$ cat src/rtl/adc_spi_responder.sv
// adc_spi_responder: emulates an 8-channel 12-bit SAR ADC behind an SPI-style
// CONVST/SCK/SDI/SDO interface. All inputs are oversampled in the sys_clk domain.
module adc_spi_responder #(
  parameter int unsigned SYNC_STAGES = 2,
  parameter int unsigned CONV_CYCLES = 64
) (
  input  logic         sys_clk,
  input  logic         reset_n,
  input  logic [255:0] sample_channels,
  input  logic         ADC_CONVST,
  input  logic         ADC_SCK,
  input  logic         ADC_SDI,
  output logic         ADC_SDO,
  output logic         busy,
  output logic [2:0]   active_channel,
  output logic         frame_done,
  output logic         err_early
);

  localparam int unsigned CW = (CONV_CYCLES > 1) ? $clog2(CONV_CYCLES) : 1;
  localparam logic [CW-1:0] CNT_LOAD = CW'(CONV_CYCLES - 1);

  typedef enum logic [1:0] {IDLE, CONVERT, READY, SHIFT} state_e;

  logic [SYNC_STAGES-1:0] convst_sync_q, sck_sync_q, sdi_sync_q;
  logic                   convst_prev_q, sck_prev_q;
  logic                   convst_s, sck_s, sdi_s;
  logic                   conv_rise, conv_fall, sck_rise, sck_fall;

  state_e          state_q, state_d;
  logic [CW-1:0]   cnt_q, cnt_d;
  logic [11:0]     conv_q, conv_d;
  logic [11:0]     shift_q, shift_d;
  logic [3:0]      bit_cnt_q, bit_cnt_d;
  logic [2:0]      cfg_cnt_q, cfg_cnt_d;
  logic [3:0]      cfg_q, cfg_d;     // last four config bits; S/D and SLP never needed
  logic [2:0]      chan_q, chan_d;
  logic            done_q, done_d;
  logic            err_q, err_d;

  logic            sdo_d, busy_d, frame_done_d, err_early_d;

  // Input synchronizers plus one extra stage for edge detection
  always_ff @(posedge sys_clk or negedge reset_n) begin
    if (!reset_n) begin
      convst_sync_q <= '0;
      sck_sync_q    <= '0;
      sdi_sync_q    <= '0;
      convst_prev_q <= 1'b0;
      sck_prev_q    <= 1'b0;
    end else begin
      convst_sync_q <= {convst_sync_q[SYNC_STAGES-2:0], ADC_CONVST};
      sck_sync_q    <= {sck_sync_q[SYNC_STAGES-2:0], ADC_SCK};
      sdi_sync_q    <= {sdi_sync_q[SYNC_STAGES-2:0], ADC_SDI};
      convst_prev_q <= convst_sync_q[SYNC_STAGES-1];
      sck_prev_q    <= sck_sync_q[SYNC_STAGES-1];
    end
  end

  assign convst_s  = convst_sync_q[SYNC_STAGES-1];
  assign sck_s     = sck_sync_q[SYNC_STAGES-1];
  assign sdi_s     = sdi_sync_q[SYNC_STAGES-1];
  assign conv_rise = convst_s & ~convst_prev_q;
  assign conv_fall = ~convst_s & convst_prev_q;
  assign sck_rise  = sck_s & ~sck_prev_q;
  assign sck_fall  = ~sck_s & sck_prev_q;

  // State and datapath registers
  always_ff @(posedge sys_clk or negedge reset_n) begin
    if (!reset_n) begin
      state_q   <= IDLE;
      cnt_q     <= '0;
      conv_q    <= '0;
      shift_q   <= '0;
      bit_cnt_q <= '0;
      cfg_cnt_q <= '0;
      cfg_q     <= '0;
      chan_q    <= '0;
      done_q    <= 1'b0;
      err_q     <= 1'b0;
    end else begin
      state_q   <= state_d;
      cnt_q     <= cnt_d;
      conv_q    <= conv_d;
      shift_q   <= shift_d;
      bit_cnt_q <= bit_cnt_d;
      cfg_cnt_q <= cfg_cnt_d;
      cfg_q     <= cfg_d;
      chan_q    <= chan_d;
      done_q    <= done_d;
      err_q     <= err_d;
    end
  end

  // Next-state logic; a CONVST rise preempts everything else in every state
  always_comb begin
    state_d   = state_q;
    cnt_d     = cnt_q;
    conv_d    = conv_q;
    shift_d   = shift_q;
    bit_cnt_d = bit_cnt_q;
    cfg_cnt_d = cfg_cnt_q;
    cfg_d     = cfg_q;
    chan_d    = chan_q;
    done_d    = 1'b0;
    err_d     = 1'b0;
    if (conv_rise) begin
      conv_d  = sample_channels[{chan_q, 5'b0} +: 12];
      cnt_d   = CNT_LOAD;
      state_d = CONVERT;
    end else begin
      unique case (state_q)
        CONVERT: begin
          if (conv_fall) begin
            // A fall on the final count is a normal completion, not early
            err_d     = (cnt_q != '0);
            shift_d   = conv_q;
            bit_cnt_d = '0;
            cfg_cnt_d = '0;
            state_d   = SHIFT;
          end else if (cnt_q == '0) begin
            state_d = READY;
          end else begin
            cnt_d = cnt_q - 1'b1;
          end
        end
        READY: begin
          if (conv_fall) begin
            shift_d   = conv_q;
            bit_cnt_d = '0;
            cfg_cnt_d = '0;
            state_d   = SHIFT;
          end
        end
        SHIFT: begin
          if (!conv_fall) begin
            if (sck_rise && (cfg_cnt_q < 3'd6)) begin
              cfg_d     = {cfg_q[2:0], sdi_s};
              cfg_cnt_d = cfg_cnt_q + 3'd1;
              // cfg_q now holds O/S, S1, S0, UNI; the 6th bit (SLP) is dropped
              if (cfg_cnt_q == 3'd5) chan_d = {cfg_q[2], cfg_q[1], cfg_q[3]};
            end
            if (sck_fall) begin
              bit_cnt_d = bit_cnt_q + 4'd1;
              if (bit_cnt_q == 4'd11) begin
                done_d  = 1'b1;
                state_d = IDLE;
              end
            end
          end
        end
        default: ;
      endcase
    end
  end

  // Output decode from registered state
  always_comb begin
    sdo_d        = (state_q == SHIFT) ? shift_q[4'd11 - bit_cnt_q] : 1'b0;
    busy_d       = (state_q == CONVERT);
    frame_done_d = done_q;
    err_early_d  = err_q;
  end

  // Output registers
  always_ff @(posedge sys_clk or negedge reset_n) begin
    if (!reset_n) begin
      ADC_SDO    <= 1'b0;
      busy       <= 1'b0;
      frame_done <= 1'b0;
      err_early  <= 1'b0;
    end else begin
      ADC_SDO    <= sdo_d;
      busy       <= busy_d;
      frame_done <= frame_done_d;
      err_early  <= err_early_d;
    end
  end

  assign active_channel = chan_q;

endmodule

$ cat config.mk
export PLATFORM = asap7
export DESIGN_NAME = adc_spi_responder
export DESIGN_NICKNAME = d
export VERILOG_FILES = /design/src/rtl/adc_spi_responder.sv
export SDC_FILE = /design/constraint.sdc
export NUM_CORES = 1
export LEC_CHECK = 0
export BUFFER_PORTS_ARGS = -buffer_cell BUFx2_ASAP7_75t_R
export CAP_MARGIN = 20
export CORE_ASPECT_RATIO = 1.75
export CORE_UTILIZATION = 39
export CORNER = BC
export DETAILED_ROUTE_END_ITERATION = 7
export PLACE_DENSITY_LB_ADDON = 0.08
export SLEW_MARGIN = 20
export SYNTH_ARGS = -nofsm -noshare
export SYNTH_HDL_FRONTEND = slang
export SYNTH_SLANG_ARGS = --single-unit
$ cat constraint.sdc
# times in ps, capacitances in fF
create_clock -name sys_clk -period 280 [get_ports sys_clk]
set_clock_uncertainty 15 [all_clocks]
set_input_delay 0 -clock sys_clk [delete_from_list [all_inputs] [get_ports sys_clk]]
set_output_delay 0 -clock sys_clk [all_outputs]
set_load 0.5 [all_outputs]
$ cat asap7_excerpts/config.mk
# From asap7/config.mk (excerpt)
# A value set with ?= is a default, which the design's own settings replace.
export DONT_USE_CELLS          = *x1p*_ASAP7* *xp*_ASAP7*
export DONT_USE_CELLS          += SDF* ICG*
export IO_PLACER_H             ?= M4
export IO_PLACER_V             ?= M5
export MIN_ROUTING_LAYER       ?= M2
export MIN_CLK_ROUTING_LAYER   ?= M4
export MAX_ROUTING_LAYER       ?= M7
$ cat asap7_excerpts/tech.lef
# From asap7/lef/asap7_tech_1x_201209.lef (excerpt)
LAYER M2
  TYPE ROUTING ;
  DIRECTION HORIZONTAL ;
  WIDTH 0.018 ;
  PITCH 0.045 0.036 ;
END M2
LAYER M3
  TYPE ROUTING ;
  DIRECTION VERTICAL ;
  PITCH 0.036 ;
  WIDTH 0.018 ;
END M3
LAYER M4
  TYPE ROUTING ;
  DIRECTION HORIZONTAL ;
  PITCH 0.048 ;
  WIDTH 0.024 ;
END M4
LAYER M5
  TYPE ROUTING ;
  DIRECTION VERTICAL ;
  PITCH 0.048 ;
  WIDTH 0.024 ;
END M5
LAYER M6
  TYPE ROUTING ;
  DIRECTION HORIZONTAL ;
  PITCH 0.064 ;
  WIDTH 0.032 ;
END M6
LAYER M7
  TYPE ROUTING ;
  DIRECTION VERTICAL ;
  PITCH 0.064 ;
  WIDTH 0.032 ;
  TYPE ROUTING ;
  DIRECTION VERTICAL ;
END M7
# From asap7/lef/asap7sc7p5t_28_R_1x_220121a.lef (excerpt)
SITE asap7sc7p5t
  CLASS CORE ;
  SIZE 0.054 BY 0.270 ;
END asap7sc7p5t
$ cat asap7_excerpts/setRC.tcl
# From asap7/setRC.tcl (excerpt)
# kohm/um and fF/um, for estimates until the routed wires are extracted.
set_layer_rc -layer M2 -resistance 4.62311E-02 -capacitance 1.84542E-01
set_layer_rc -layer M3 -resistance 3.63251E-02 -capacitance 1.53955E-01
set_layer_rc -layer M4 -resistance 2.03083E-02 -capacitance 1.89434E-01
set_layer_rc -layer M5 -resistance 1.93005E-02 -capacitance 1.71593E-01
set_layer_rc -layer M6 -resistance 1.18619E-02 -capacitance 1.76146E-01
set_layer_rc -layer M7 -resistance 1.25311E-02 -capacitance 1.47030E-01
set_wire_rc -signal -resistance 3.23151E-02 -capacitance 1.73323E-01
set_wire_rc -clock -resistance 5.13971E-02 -capacitance 1.44549E-01
$ cat asap7_excerpts/cells.lib
/* An excerpt, not the whole library; the values are those that the flow read. Cells: for some kinds
   of gate, the type with the most instances after synthesis of the first run. It also covers part
   of the worst setup path after layout of the first run. Delay tables are given for some arcs of
   that path, cut to the rows and columns near its slews and loads. Where several tables fit an
   arc's edges, the slowest sets its delay; tables that set no delay on this path are left out.
   Units and nominal conditions, the same in each file, are given once. Everything else is left out.
   */
/* asap7/lib/NLDM/asap7sc7p5t_AO_RVT_FF_nldm_211120.lib.gz */
library (asap7sc7p5t_AO_RVT_FF_nldm_211120) {
  delay_model : table_lookup;
  capacitive_load_unit (1,ff);
  leakage_power_unit : "1pW";
  time_unit : "1ps";
  voltage_unit : "1V";
  nom_temperature : 0;
  nom_voltage : 0.77;
  operating_conditions (PVT_0P77V_0C) {
    process : 1;
    temperature : 0;
    voltage : 0.77;
  }
  lu_table_template (delay_template_7x7_x1) {
    variable_1 : input_net_transition;
    variable_2 : total_output_net_capacitance;
  }
  cell (AO21x1_ASAP7_75t_R) {
    area : 0.08748;
    leakage_power () {
      value : 82.0151;
    }
    pin (Y) {
      direction : output;
      function : "(A1 * A2) + (B)";
      max_capacitance : 46.08;
      timing () {
        related_pin : "B";
        timing_sense : positive_unate;
        timing_type : combinational;
        when : "(!A1 * A2)";
        cell_rise (delay_template_7x7_x1) {
          index_1 ("5, 10");
          index_2 ("0.72, 1.44");
          values ( \
            "10.343, 12.4777", \
            "11.8318, 13.9384" \
          );
        }
      }
    }
    pin (A1) {
      direction : input;
      capacitance : 0.620008;
    }
    pin (A2) {
      direction : input;
      capacitance : 0.634173;
    }
    pin (B) {
      direction : input;
      capacitance : 0.634463;
    }
  }
}
/* asap7/lib/NLDM/asap7sc7p5t_INVBUF_RVT_FF_nldm_220122.lib.gz */
library (asap7sc7p5t_INVBUF_RVT_FF_nldm_211120) {
  lu_table_template (delay_template_7x7_x1) {
    variable_1 : input_net_transition;
    variable_2 : total_output_net_capacitance;
  }
  cell (BUFx2_ASAP7_75t_R) {
    area : 0.0729;
    pin (Y) {
      direction : output;
      function : "A";
      max_capacitance : 92.16;
      timing () {
        related_pin : "A";
        timing_sense : positive_unate;
        timing_type : combinational;
        cell_rise (delay_template_7x7_x1) {
          index_1 ("5, 10");
          index_2 ("1.44, 2.88");
          values ( \
            "12.833, 15.1458", \
            "14.375, 16.6819" \
          );
        }
      }
    }
    pin (A) {
      direction : input;
      capacitance : 0.577042;
    }
  }
  cell (INVx1_ASAP7_75t_R) {
    area : 0.04374;
    leakage_power () {
      value : 32.6162;
    }
    pin (Y) {
      direction : output;
      function : "!A";
      max_capacitance : 46.08;
    }
    pin (A) {
      direction : input;
      capacitance : 0.683716;
    }
  }
}
/* asap7/lib/NLDM/asap7sc7p5t_OA_RVT_FF_nldm_211120.lib.gz */
library (asap7sc7p5t_OA_RVT_FF_nldm_211120) {
  lu_table_template (delay_template_7x7_x1) {
    variable_1 : input_net_transition;
    variable_2 : total_output_net_capacitance;
  }
  cell (OA222x2_ASAP7_75t_R) {
    area : 0.17496;
    pin (Y) {
      direction : output;
      function : "(A1 * B1 * C1) + (A1 * B1 * C2) + (A1 * B2 * C1) + (A1 * B2 * C2) + (A2 * B1 * C1) + (A2 * B1 * C2) + (A2 * B2 * C1) + (A2 * B2 * C2)";
      max_capacitance : 92.16;
      timing () {
        related_pin : "C1";
        timing_sense : positive_unate;
        timing_type : combinational;
        when : "(!A1 * A2 * !B1 * B2 * !C2)";
        cell_rise (delay_template_7x7_x1) {
          index_1 ("5, 10");
          index_2 ("1.44, 2.88, 5.76");
          values ( \
            "25.4271, 28.482, 33.5096", \
            "26.1863, 29.2609, 34.2568" \
          );
        }
      }
    }
    pin (A1) {
      direction : input;
      capacitance : 0.652848;
    }
    pin (A2) {
      direction : input;
      capacitance : 0.609361;
    }
    pin (B1) {
      direction : input;
      capacitance : 0.608128;
    }
    pin (B2) {
      direction : input;
      capacitance : 0.56258;
    }
    pin (C1) {
      direction : input;
      capacitance : 0.611638;
    }
    pin (C2) {
      direction : input;
      capacitance : 0.578249;
    }
  }
}
/* asap7/lib/NLDM/asap7sc7p5t_SIMPLE_RVT_FF_nldm_211120.lib.gz */
library (asap7sc7p5t_SIMPLE_RVT_FF_nldm_250407) {
  lu_table_template (delay_template_7x7) {
    variable_1 : input_net_transition;
    variable_2 : total_output_net_capacitance;
  }
  cell (AND2x2_ASAP7_75t_R) {
    area : 0.08748;
    cell_leakage_power : 91.3895;
    leakage_power () {
      value : 91.3895;
    }
    pin (Y) {
      direction : output;
      function : "(A * B)";
      max_capacitance : 92.16;
      timing () {
        related_pin : "A";
        timing_sense : positive_unate;
        timing_type : combinational;
        cell_rise (delay_template_7x7) {
          index_1 ("80, 160");
          index_2 ("1.44, 2.88, 5.76");
          values ( \
            "23.2849, 25.939, 30.4172", \
            "27.1954, 30.0272, 34.6335" \
          );
        }
      }
    }
    pin (A) {
      direction : input;
      capacitance : 0.565527;
    }
    pin (B) {
      direction : input;
      capacitance : 0.577011;
    }
  }
  cell (OR2x2_ASAP7_75t_R) {
    area : 0.08748;
    pin (Y) {
      direction : output;
      function : "(A) + (B)";
      max_capacitance : 92.16;
      timing () {
        related_pin : "B";
        timing_sense : positive_unate;
        timing_type : combinational;
        cell_rise (delay_template_7x7) {
          index_1 ("10, 20, 40");
          index_2 ("1.44, 2.88, 5.76");
          values ( \
            "15.043, 17.3886, 21.5341", \
            "17.8193, 20.1622, 24.3099", \
            "21.6832, 24.0893, 28.3038" \
          );
        }
      }
    }
    pin (A) {
      direction : input;
      capacitance : 0.574119;
    }
    pin (B) {
      direction : input;
      capacitance : 0.572042;
    }
  }
}
/* asap7/lib/NLDM/asap7sc7p5t_SEQ_RVT_FF_nldm_220123.lib */
library (asap7sc7p5t_SEQ_RVT_FF_nldm_220123) {
  cell (DFFASRHQNx1_ASAP7_75t_R) {
    area : 0.37908;
    leakage_power () {
      value : 190.671;
    }
    pin (QN) {
      direction : output;
      function : "IQN";
      max_capacitance : 46.08;
    }
    pin (CLK) {
      direction : input;
      capacitance : 0.503152;
    }
    pin (D) {
      direction : input;
      capacitance : 0.623429;
    }
    pin (RESETN) {
      direction : input;
      capacitance : 0.802909;
    }
    pin (SETN) {
      direction : input;
      capacitance : 1.16446;
    }
    ff (IQN,IQNN) {
      clear : "!SETN";
      clocked_on : "CLK";
      next_state : "!D";
      preset : "!RESETN";
    }
  }
}
The excerpt's cells in the synthesized netlist of the first run
cells by type
  cell                           count  area of all instances (µm²)
  AND2x2                         67     5.861
  DFFASRHQNx1                    60     22.745
  AO21x1                         53     4.636
  INVx1                          49     2.143
  OR2x2                          28     2.449
  BUFx2                          21     1.531
  OA222x2                        12     2.100
  types not in the excerpt (31)  137    14.770
  total                          427    56.235

Worst setup path after layout of the first run, arc by arc
With extracted wires. A load is pins plus wire; the timer also models wire resistance, so a delay can differ from the table's value at that load.

launch
  path type = reg2reg
  clock arrival at the launching flip-flop = 46.7 ps

arcs
  cell         arc        edges         input wire delay (ps)  input transition (ps)  load capacitance (fF)  cell delay (ps)  arrival at the output (ps)
  DFFASRHQNx1  CLK -> QN  rise -> rise  0.0                    9.1                    1.68                   42.6             89.3
  BUFx3        A -> Y     rise -> rise  0.2                    20.1                   32.55                  38.5             128.0
  AND2x2       A -> Y     rise -> rise  11.9                   82.5                   0.71                   22.0             161.9
  AO21x1       B -> Y     rise -> rise  0.1                    7.8                    0.92                   11.7             173.7
  OR2x2        B -> Y     rise -> rise  0.1                    10.3                   0.79                   14.0             187.9
  OA21x2       B -> Y     rise -> rise  0.1                    7.1                    0.69                   15.3             203.2
  BUFx2        A -> Y     rise -> rise  0.1                    9.2                    0.80                   13.1             216.4
  OA222x2      C1 -> Y    rise -> rise  0.1                    5.7                    0.70                   23.9             240.4
  BUFx2        A -> Y     rise -> rise  0.1                    9.6                    0.67                   13.0             253.5

at the end point
  arrival time = 253.5 ps
  required time = 298.1 ps
  slack = 44.6 ps

==> results.toml, run 1 <==
[worst_setup_path]
critical_path_class = "register to register"
cp.arrival_ps = 254
crit_path_max_fanout = 49
end_kind = "register"
start_kind = "register"
crit_required_ps = 298

[yosys]
async_flop_share = 1.00
yosysSeqAreaShare = 0.404
syn_avg_cell_area_um2 = 0.132
yosys_register_bits = 60
synth_cell_types = 38
syn_area_um2 = 56.2
synthCells = 427
synth_warnings = 1
synth_top_flop_cell = "DFFASRHQNx1"

[drt]
route.vias.total = 4516
wl_m4_um = 107
ant_nets = 0
highest_layer = "M5"
dr.first_iter.drc_count = 123
drc = 0
routed_wl_um = 1240
route.m3.wl_um = 687
avgViaCountPerCell = 5.65
drt-m2-wl_um = 396
wl_per_cell_um = 1.55
dr.pass1.iters = 4

[clock_network]
cts.reportedPaths.clkPinSlew_ps = 10
cts_resized = 0
insertion_delay_ps = 47
cts_sinks = 60
cts_hold_buf = 96
cts_tree = "done"
cts_buffers = 9
postCtsSetupRepairBufs = 0
cts-root-buf = "BUFx4"
h-tree-depth = 3
clock_path_buffers = 2

[sta]
drv_slew = 0
worstMarginPinSlew_ps = 193
setup_ws_ps = 44.6
setup_viol = 0
relSlewSlack = 0.396
fin_tns_setup_ps = 0
fmax_ghz = 4.25
hold_ws_ps = 1.19
fin_crit_ps = 235
hold_violations = 0
min_period_over_period = 0.841
rsz0062_at_grt = "false"

[placement]
routabilityCongestion = 0.545
post-place-ws_ps = 51.4
portBuffers = 107
dp_hpwl_um = 940

[floorplanning]
die_x_um = 11.1
rows = 58
die_y_um = 17.9
dieArea_um2 = 198
coreArea_um2 = 141
start_util = 0.398
ioPinCount = 268

[grt]
grt_pass1_vias = 4601
track_usage = 0.0802
grt_remaining_overflow = 0
grt_pass1_wl_um = 2080
grt_max_degree = 55

[power]
power.leakage_nw = 43.9
peakVddDrop_mv = 4.63
power_density_nw_per_um2 = 18200
power.total_mw = 1.42

[outcome]
outcome = "finished, final reports clean"

[layout]
final_cell_mix = "203 x BUFx2, 67 x AND2x2, 60 x DFFASRHQNx1, 60 x TIEHIx1, 53 x AO21x1"
drive_gt1_frac = 0.571
antenna_cells = 0
mostFrequentLayoutCell = "BUFx2"
area_growth_pct = 38.9
finish.utilization = 0.553
num-nets-final = 941

[hold_path]
hold_path.class = "primary input to register"

[flow_run]
cap_violations = 0
==> sequential cells by signal, indices dropped and copies added, names as in the netlist <==
| signal | count |
|---|---|
| conv_q | 12 |
| shift_q | 12 |
| cnt_q | 6 |
| bit_cnt_q | 4 |
| cfg_q | 4 |
| active_channel | 3 |
| cfg_cnt_q | 3 |
| convst_sync_q | 2 |
| sck_sync_q | 2 |
| sdi_sync_q | 2 |
| state_q | 2 |
| ADC_SDO | 1 |
| busy | 1 |
| convst_prev_q | 1 |
| done_q | 1 |
| err_early | 1 |
| err_early_d | 1 |
| frame_done | 1 |
| sck_prev_q | 1 |
==> cell usage after synthesis, drive strengths merged (6+ instances only) <==
master,number,area (um2)
AO21,53,4.64
AND2,68,6.01
NAND2,20,1.75
AND3,9,0.802
OA21,42,4.29
AND4,6,0.612
OA211,6,0.700
DFFASRHQN,60,22.7
BUF,26,2.11
AOI21,8,0.933
OR3,10,0.962
OR2,28,2.45
INV,49,2.14
OA222,12,2.10
==> stage by stage <==
step,cell area (um2),std cells
floorplan,58.8,486
global placement,68.4,689
detailed placement,68.4,689
CTS,78.1,799
global route,78.1,799
finish,78.1,799
==> where the power goes <==
part           switching [mW]  internal [mW]  leakage (nW)  total (mW)
clock                   0.121          0.265          2.55       0.386
sequential             0.0908          0.423          7.15       0.514
combinational           0.205          0.320          34.2       0.525
total                   0.417           1.01          43.9        1.42
==> path summary, 6_finish.rpt <==
path / slack [ps] / cells after the start / end / from
max: 45 / 8 / conv_q[6]$_DFFE_PN0P_ / active_channel[1]$_DFFE_PN0P_
max in group asynchronous: 168 / 7 / bit_cnt_q[2]$_DFFE_PN0P_ / reset_n
min reg2reg: 15 / 1 / frame_done$_DFF_PN0_ / done_q$_DFF_PN0_
min in group asynchronous: 6 / 7 / bit_cnt_q[1]$_DFFE_PN0P_ / reset_n
max reg2reg: 45 / 8 / conv_q[6]$_DFFE_PN0P_ / active_channel[1]$_DFFE_PN0P_
min: 1 / 5 / conv_q[6]$_DFFE_PN0P_ / sample_channels[70]
==> critical path: stages (launching register included) <==
cell         delay (ps)
DFFASRHQNx1          43
BUFx3                38
AND2x2               22
AO21x1               12
OR2x2                14
OA21x2               15
BUFx2                13
OA222x2              24
BUFx2                13
==> final cells by class <==
type / instances / area [um2]
Tap cell: 116 / 3.38
Sequential cell: 60 / 22.7
Inverter: 49 / 2.14
Timing Repair Buffer: 209 / 15.3
Multi-Input combinational cell: 291 / 29.2
Tie cell: 60 / 2.62
Clock buffer: 14 / 2.73
Fill cell: 827 / 63.1
==> routing by layer <==
layer	vias up	track usage
M7	-	0
M3	177	0.184
M5	0	0.0277
M1	1876	-
M4	36	0.0377
M6	0	0
M2	2427	0.139
==> logic make-up (layout without fill, tap and decap cells) <==
logic type | after synthesis | in the layout | share of synthesized area
AOI/OAI and AO/OA | 131 | 131 | 0.251
xor gates and xnor gates | 7 | 7 | 0.0207
adders and majority gates | 1 | 1 | 0.00233
buffers and inverters | 75 | 272 | 0.0757
DFF | 60 | 60 | 0.404
other | 1 | 60 | 0.000778
and+or+nand+nor | 152 | 152 | 0.244
(Power assumes the default switching activity.)
==> inputs of run 2 (changes only) <==
==> constraint.sdc (replaced) <==
# times in ps, capacitances in fF
create_clock -name sys_clk -period 219 [get_ports sys_clk]
set_clock_uncertainty 15 [all_clocks]
set_input_delay 0 -clock sys_clk [delete_from_list [all_inputs] [get_ports sys_clk]]
set_output_delay 0 -clock sys_clk [all_outputs]
set_load 0.5 [all_outputs]
==> run 2 against run 1 <==
Net effect: worst hold slack gained 4.2 ps; non-clock buffer count increased by 38; sequential power grew 23%; clock-buffer cell count rose by 1; sequential share of layout area fell by 1.2 points.
==> results.toml, run 2 (synthesized netlist as in run 1, its figures left out) <==
[grt]
grt_util_m2 = 0.142
grt_use_m4 = 0.0368
grt-busiest-layer = "M3"
grt_pass1_wl_um = 2130
use_m3 = 0.186
grt_max_degree = 61
track_usage = 0.0819
grt_remaining_overflow = 0
grt_pass1_vias = 4767

[placement]
routabilityCongestion = 0.553
dp_hpwl_um = 970
portBuffers = 107
placedInstanceArea_um2 = 70.2

[clock_network]
clock_path_buffers = 2
cts_resized = 0
cts-root-buf = "BUFx4"
cts_tree = "done"
h-tree-depth = 3
cts_buffers = 9
cts_sinks = 60
insertion_delay_ps = 48
cts.reportedPaths.clkPinSlew_ps = 10

[floorplanning]
ioPinCount = 268
coreArea_um2 = 141
die_x_um = 11.1
start_util = 0.398
rows = 58
dieArea_um2 = 198
die_y_um = 17.9

[flow_run]
cap_violations = 0

[worst_setup_path]
crit_path_max_fanout = 48
cp_top_family = "compound AO/OA/AOI/OAI gates"
end_kind = "register"
cp_slowest_stage_delay_ps = 48
cpMostUsedCell = "BUFx2"
critical_path_class = "register to register"
start_kind = "register"
crit_required_ps = 246
worst-path-buf-inv = 3
path_cells = "BUFx6f, AND2x2, AO21x1, BUFx2, OA21x2, BUFx2, OA222x2"
cp.arrival_ps = 239
critical_path.slowest_cell = "DFFASRHQNx1"

[layout]
mostFrequentLayoutCell = "BUFx2"
multi_input_area_um2 = 29.2
antenna_cells = 0
design_area_um2 = 81.5
fill_cells = 791
drive_gt1_frac = 0.594
final_cell_mix = "225 x BUFx2, 67 x AND2x2, 60 x DFFASRHQNx1, 60 x TIEHIx1, 53 x AO21x1"
ff_latch_area_um2 = 22.7
reg.largest.list = "conv_q: 12 flops, shift_q: 12 flops, cnt_q: 6 flops"
num-nets-final = 979
area_growth_pct = 45.0

[sta]
fin_crit_ps = 212
fin_tns_setup_ps = 0
rsz0062_at_grt = "false"
fmax_ghz = 4.72
setup_viol = 0
min_period_over_period = 0.968
worstMarginPinSlew_ps = 212
drv_slew = 0
relSlewSlack = 0.339
hold_violations = 0

[power]
internal_power_mw = 1.32
swShare = 0.291
switching_power_mw = 0.542
peakVddDrop_mv = 5.74
pwr-share-clk = 0.264
combPwrFrac = 0.396
power.leakage_nw = 46.8
power_density_nw_per_um2 = 22800
p_seq_frac = 0.340

[drt]
ant_nets = 0
route.m3.wl_um = 694
avgViaCountPerCell = 5.64
dr.first_iter.drc_count = 86
routed_wl_um = 1250
route.vias.total = 4723
drc = 0
wl_per_cell_um = 1.50
drt-m2-wl_um = 400
wl_m4_um = 102
dr.pass1.iters = 4

[outcome]
outcome = "finished, final reports clean"

[hold_path]
hold_path.class = "primary input to register"
[run 2: cell count changes in the layout (fill, tap and decap cells not counted)]
cell / change
BUFx8: +1
BUFx3: +11
BUFx12: -1
BUFx6f: +6
BUFx2: +22
[run 2: worst register-to-register path, delay by kind of cell, from the launching register on]
| family | cells | stage delay (ps) |
|---|---|---|
| compound gates | 3 | 53 |
| buf+inv | 3 | 52 |
| flops | 1 | 48 |
| simple gates | 1 | 38 |
[run 2: path summary, 6_finish.rpt]
path / startpoint / endpoint / slack, ps / cells after the start
setup / recovery: active_channel[1]$_DFFE_PN0P_ / conv_q[4]$_DFFE_PN0P_ / 7 / 7
hold / removal: sample_channels[96] / conv_q[0]$_DFFE_PN0P_ / 5 / 6
setup reg to reg: active_channel[1]$_DFFE_PN0P_ / conv_q[4]$_DFFE_PN0P_ / 7 / 7
hold reg to reg: done_q$_DFF_PN0_ / frame_done$_DFF_PN0_ / 15 / 1
max in group asynchronous: reset_n / shift_q[10]$_DFFE_PN0P_ / 119 / 5
min in group asynchronous: reset_n / err_early$_DFF_PN0_ / 15 / 5
[run 2: what timing repair did]
action / CTS / global route
endpoints found under the hold margin: 75 / 0
setup buffers: 0 / 0
hold buffers: 117 / 0
endpoints found under the setup margin: 0 / 0
[run 2: stage by stage]
stage | setup slack, ps | total power [mW] | hold slack [ps] | utilization | instances
after floorplan | 6.84 | 1.17 | -31.9 | - | 486
after global placement | 10.1 | 1.30 | -13.9 | 0.497 | 706
after detailed placement | 11.1 | 1.30 | -13.9 | 0.497 | 706
after CTS | 6.79 | 1.87 | 3.86 | 0.577 | 838
after global routing | 0.907 | 1.92 | 4.41 | 0.577 | 838
final | 7.02 | 1.86 | 5.35 | 0.577 | 838
[run 2: metal layers]
metal,vias up,share of wire
M6,0,0
M5,0,0.045
M4,39,0.081
M1,1954,-
M3,207,0.55
M2,2523,0.32
M7,-,0
[run 2: power by group through the flow]
stage / logic, mW / registers [mW] / clock network [mW]
CTS: 0.739 / 0.633 / 0.497
global route: 0.773 / 0.640 / 0.511
floorplan: 0.550 / 0.624 / 0
finish: 0.737 / 0.631 / 0.491
detailed placement: 0.665 / 0.638 / 0
global placement: 0.659 / 0.637 / 0
[run 2: layout make-up]
class	instances	area share
Clock buffer	15	0.0336
Inverter	49	0.0263
Multi-Input combinational cell	291	0.358
Sequential cell	60	0.279
Tap cell	116	0.0415
Tie cell	60	0.0322
Timing Repair Buffer	247	0.229
==> inputs of run 3 (changes only) <==
--- a/config.mk
+++ b/config.mk
@@ -8,6 +8,7 @@
 export BUFFER_PORTS_ARGS = -buffer_cell BUFx2_ASAP7_75t_R
 export CAP_MARGIN = 20
 export CORE_ASPECT_RATIO = 1.75
+export CORE_MARGIN = 0.75
 export CORE_UTILIZATION = 39
 export CORNER = BC
 export DETAILED_ROUTE_END_ITERATION = 7
==> run 3 against run 2 <==
Net effect: sequential cell count did not move; sequential power barely moved; worst hold slack got worse by 0.45 ps; total power fell by 0.61%; die area fell by 7.2%; routed wire length rose by 0.48%; via count rose by 0.15%.
==> results.toml, run 3 (synthesized netlist as in run 1, its figures left out) <==
[layout]
num-nets-final = 978
area_growth_pct = 45.1
drive_gt1_frac = 0.596
mostFrequentLayoutCell = "BUFx2"
design_area_um2 = 81.6
reg.largest.list = "conv_q: 12 flops, shift_q: 12 flops, cnt_q: 6 flops"
antenna_cells = 0
final_cell_count_no_fill = 838
final_cell_mix = "224 x BUFx2, 67 x AND2x2, 60 x DFFASRHQNx1, 60 x TIEHIx1, 53 x AO21x1"

[clock_network]
cts_tree = "done"
h-tree-depth = 3
cts-root-buf = "BUFx4"
cts_buffers = 9
cts.reportedPaths.clkPinSlew_ps = 9
clock_path_buffers = 2
cts_sinks = 60
insertion_delay_ps = 48

[worst_setup_path]
path_cells = "BUFx6f, BUFx4f, AND2x2, AO21x1, OR2x2, OA21x2, BUFx2, OA222x2"
critical_path_class = "register to register"
cp_top_family = "buffers and inverters"
worst-path-buf-inv = 3
critical_path.slowest_cell = "DFFASRHQNx1"
end_kind = "register"
cp_slowest_stage_delay_ps = 42
crit_required_ps = 237
cp.arrival_ps = 234
start_kind = "register"
reg2reg_slack_ps = 3
crit_path_max_fanout = 24

[floorplanning]
ioPinCount = 268
die_x_um = 10.6
dieArea_um2 = 184
coreArea_um2 = 141
start_util = 0.398
die_y_um = 17.4
rows = 58

[drt]
wl_per_cell_um = 1.50
ant_nets = 0
dr.pass1.iters = 4
dr.first_iter.drc_count = 79
routed_wl_um = 1260
drc = 0
route.vias.total = 4730
avgViaCountPerCell = 5.64

[sta]
setup_viol = 0
hold_ws_ps = 4.90
drv_slew = 0
worstMarginPinSlew_ps = 90.5
setup_ws_ps = 2.88
rsz0062_at_grt = "true"
fin_crit_ps = 216
min_period_over_period = 0.987
relSlewSlack = 0.717
hold_violations = 0
fmax_ghz = 4.63

[outcome]
outcome = "finished, final reports clean"

[placement]
routabilityCongestion = 0.563
place_inst = 705
post-place-ws_ps = 11.5
dp_hpwl_um = 944
placedInstanceArea_um2 = 70.1
portBuffers = 107

[power]
power_density_nw_per_um2 = 22600
peakVddDrop_mv = 6.01
power.leakage_nw = 47.5

[grt]
grt_pass1_vias = 4835
track_usage = 0.0861
grt_remaining_overflow = 0
grt_max_degree = 50
grt_pass1_wl_um = 2040

[hold_path]
hold_path.class = "primary input to register"

[flow_run]
cap_violations = 0
-- run 3: changes by cell type in the layout (fill, tap and decap cells not counted), moves of 2 or more --
cell    delta
BUFx8      -3
BUFx10     +2
BUFx6f     -2
BUFx4f     +2
-- run 3: repair_timing --
item,4_1_cts,5_1_grt
hold buffers,113,0
gates resized for setup,0,6
setup buffers,0,1
setup endpoints to repair,0,7
hold endpoints to repair,75,0
-- run 3: per-layer routing --
| metal | wire (um) | track usage | share of wire | up-vias |
|---|---|---|---|---|
| M1 | - | - | - | 1954 |
| M2 | 413 | 0.154 | 0.33 | 2543 |
| M3 | 727 | 0.200 | 0.58 | 188 |
| M4 | 72 | 0.0287 | 0.057 | 45 |
| M5 | 46 | 0.0313 | 0.037 | 0 |
| M6 | 0 | 0 | 0 | 0 |
| M7 | 0 | 0 | 0 | - |
-- run 3: where the power goes --
part	internal (mW)	switching (mW)	total (mW)
Sequential	0.540	0.0893	0.629
Clock	0.322	0.158	0.480
Combinational	0.443	0.296	0.739
Total	1.30	0.544	1.85
-- run 3: area by class of cell --
cell class / instances / area, um2
tie: 60 / 2.62
clock buffer: 16 / 2.67
sequential: 60 / 22.7
multi-input combinational: 291 / 29.2
inverter: 49 / 2.16
timing repair buffer: 246 / 18.9
fill: 834 / 59.6
tap: 116 / 3.38
-- run 3: worst register-to-register path, stage delays in order (launching register included) --
cell and delay (ps):
DFFASRHQNx1 42, BUFx6f 16, BUFx4f 23, AND2x2 25
AO21x1 11, OR2x2 13, OA21x2 17, BUFx2 15
OA222x2 25
-- run 3: path summary, 6_finish.rpt --
check / to / depth (start not counted) / start
worst max-delay path: conv_q[6]$_DFFE_PN0P_ / 8 / active_channel[1]$_DFFE_PN0P_
worst min register to register: frame_done$_DFF_PN0_ / 1 / done_q$_DFF_PN0_
max in group asynchronous: conv_q[5]$_DFFE_PN0P_ / 7 / reset_n
worst min-delay path: conv_q[10]$_DFFE_PN0P_ / 6 / sample_channels[106]
min in group asynchronous: busy$_DFF_PN0_ / 7 / reset_n
worst max register to register: conv_q[6]$_DFFE_PN0P_ / 8 / active_channel[1]$_DFFE_PN0P_
-- run 3: stage by stage --
step            util  setup TNS (ps)  total power [mW]
6_report       0.578               0              1.85
5_1_grt        0.578           -2.50              1.91
2_1_floorplan      -               0              1.17
3_3_place_gp   0.496               0              1.29
4_1_cts        0.574               0              1.85
3_5_place_dp   0.496               0              1.30
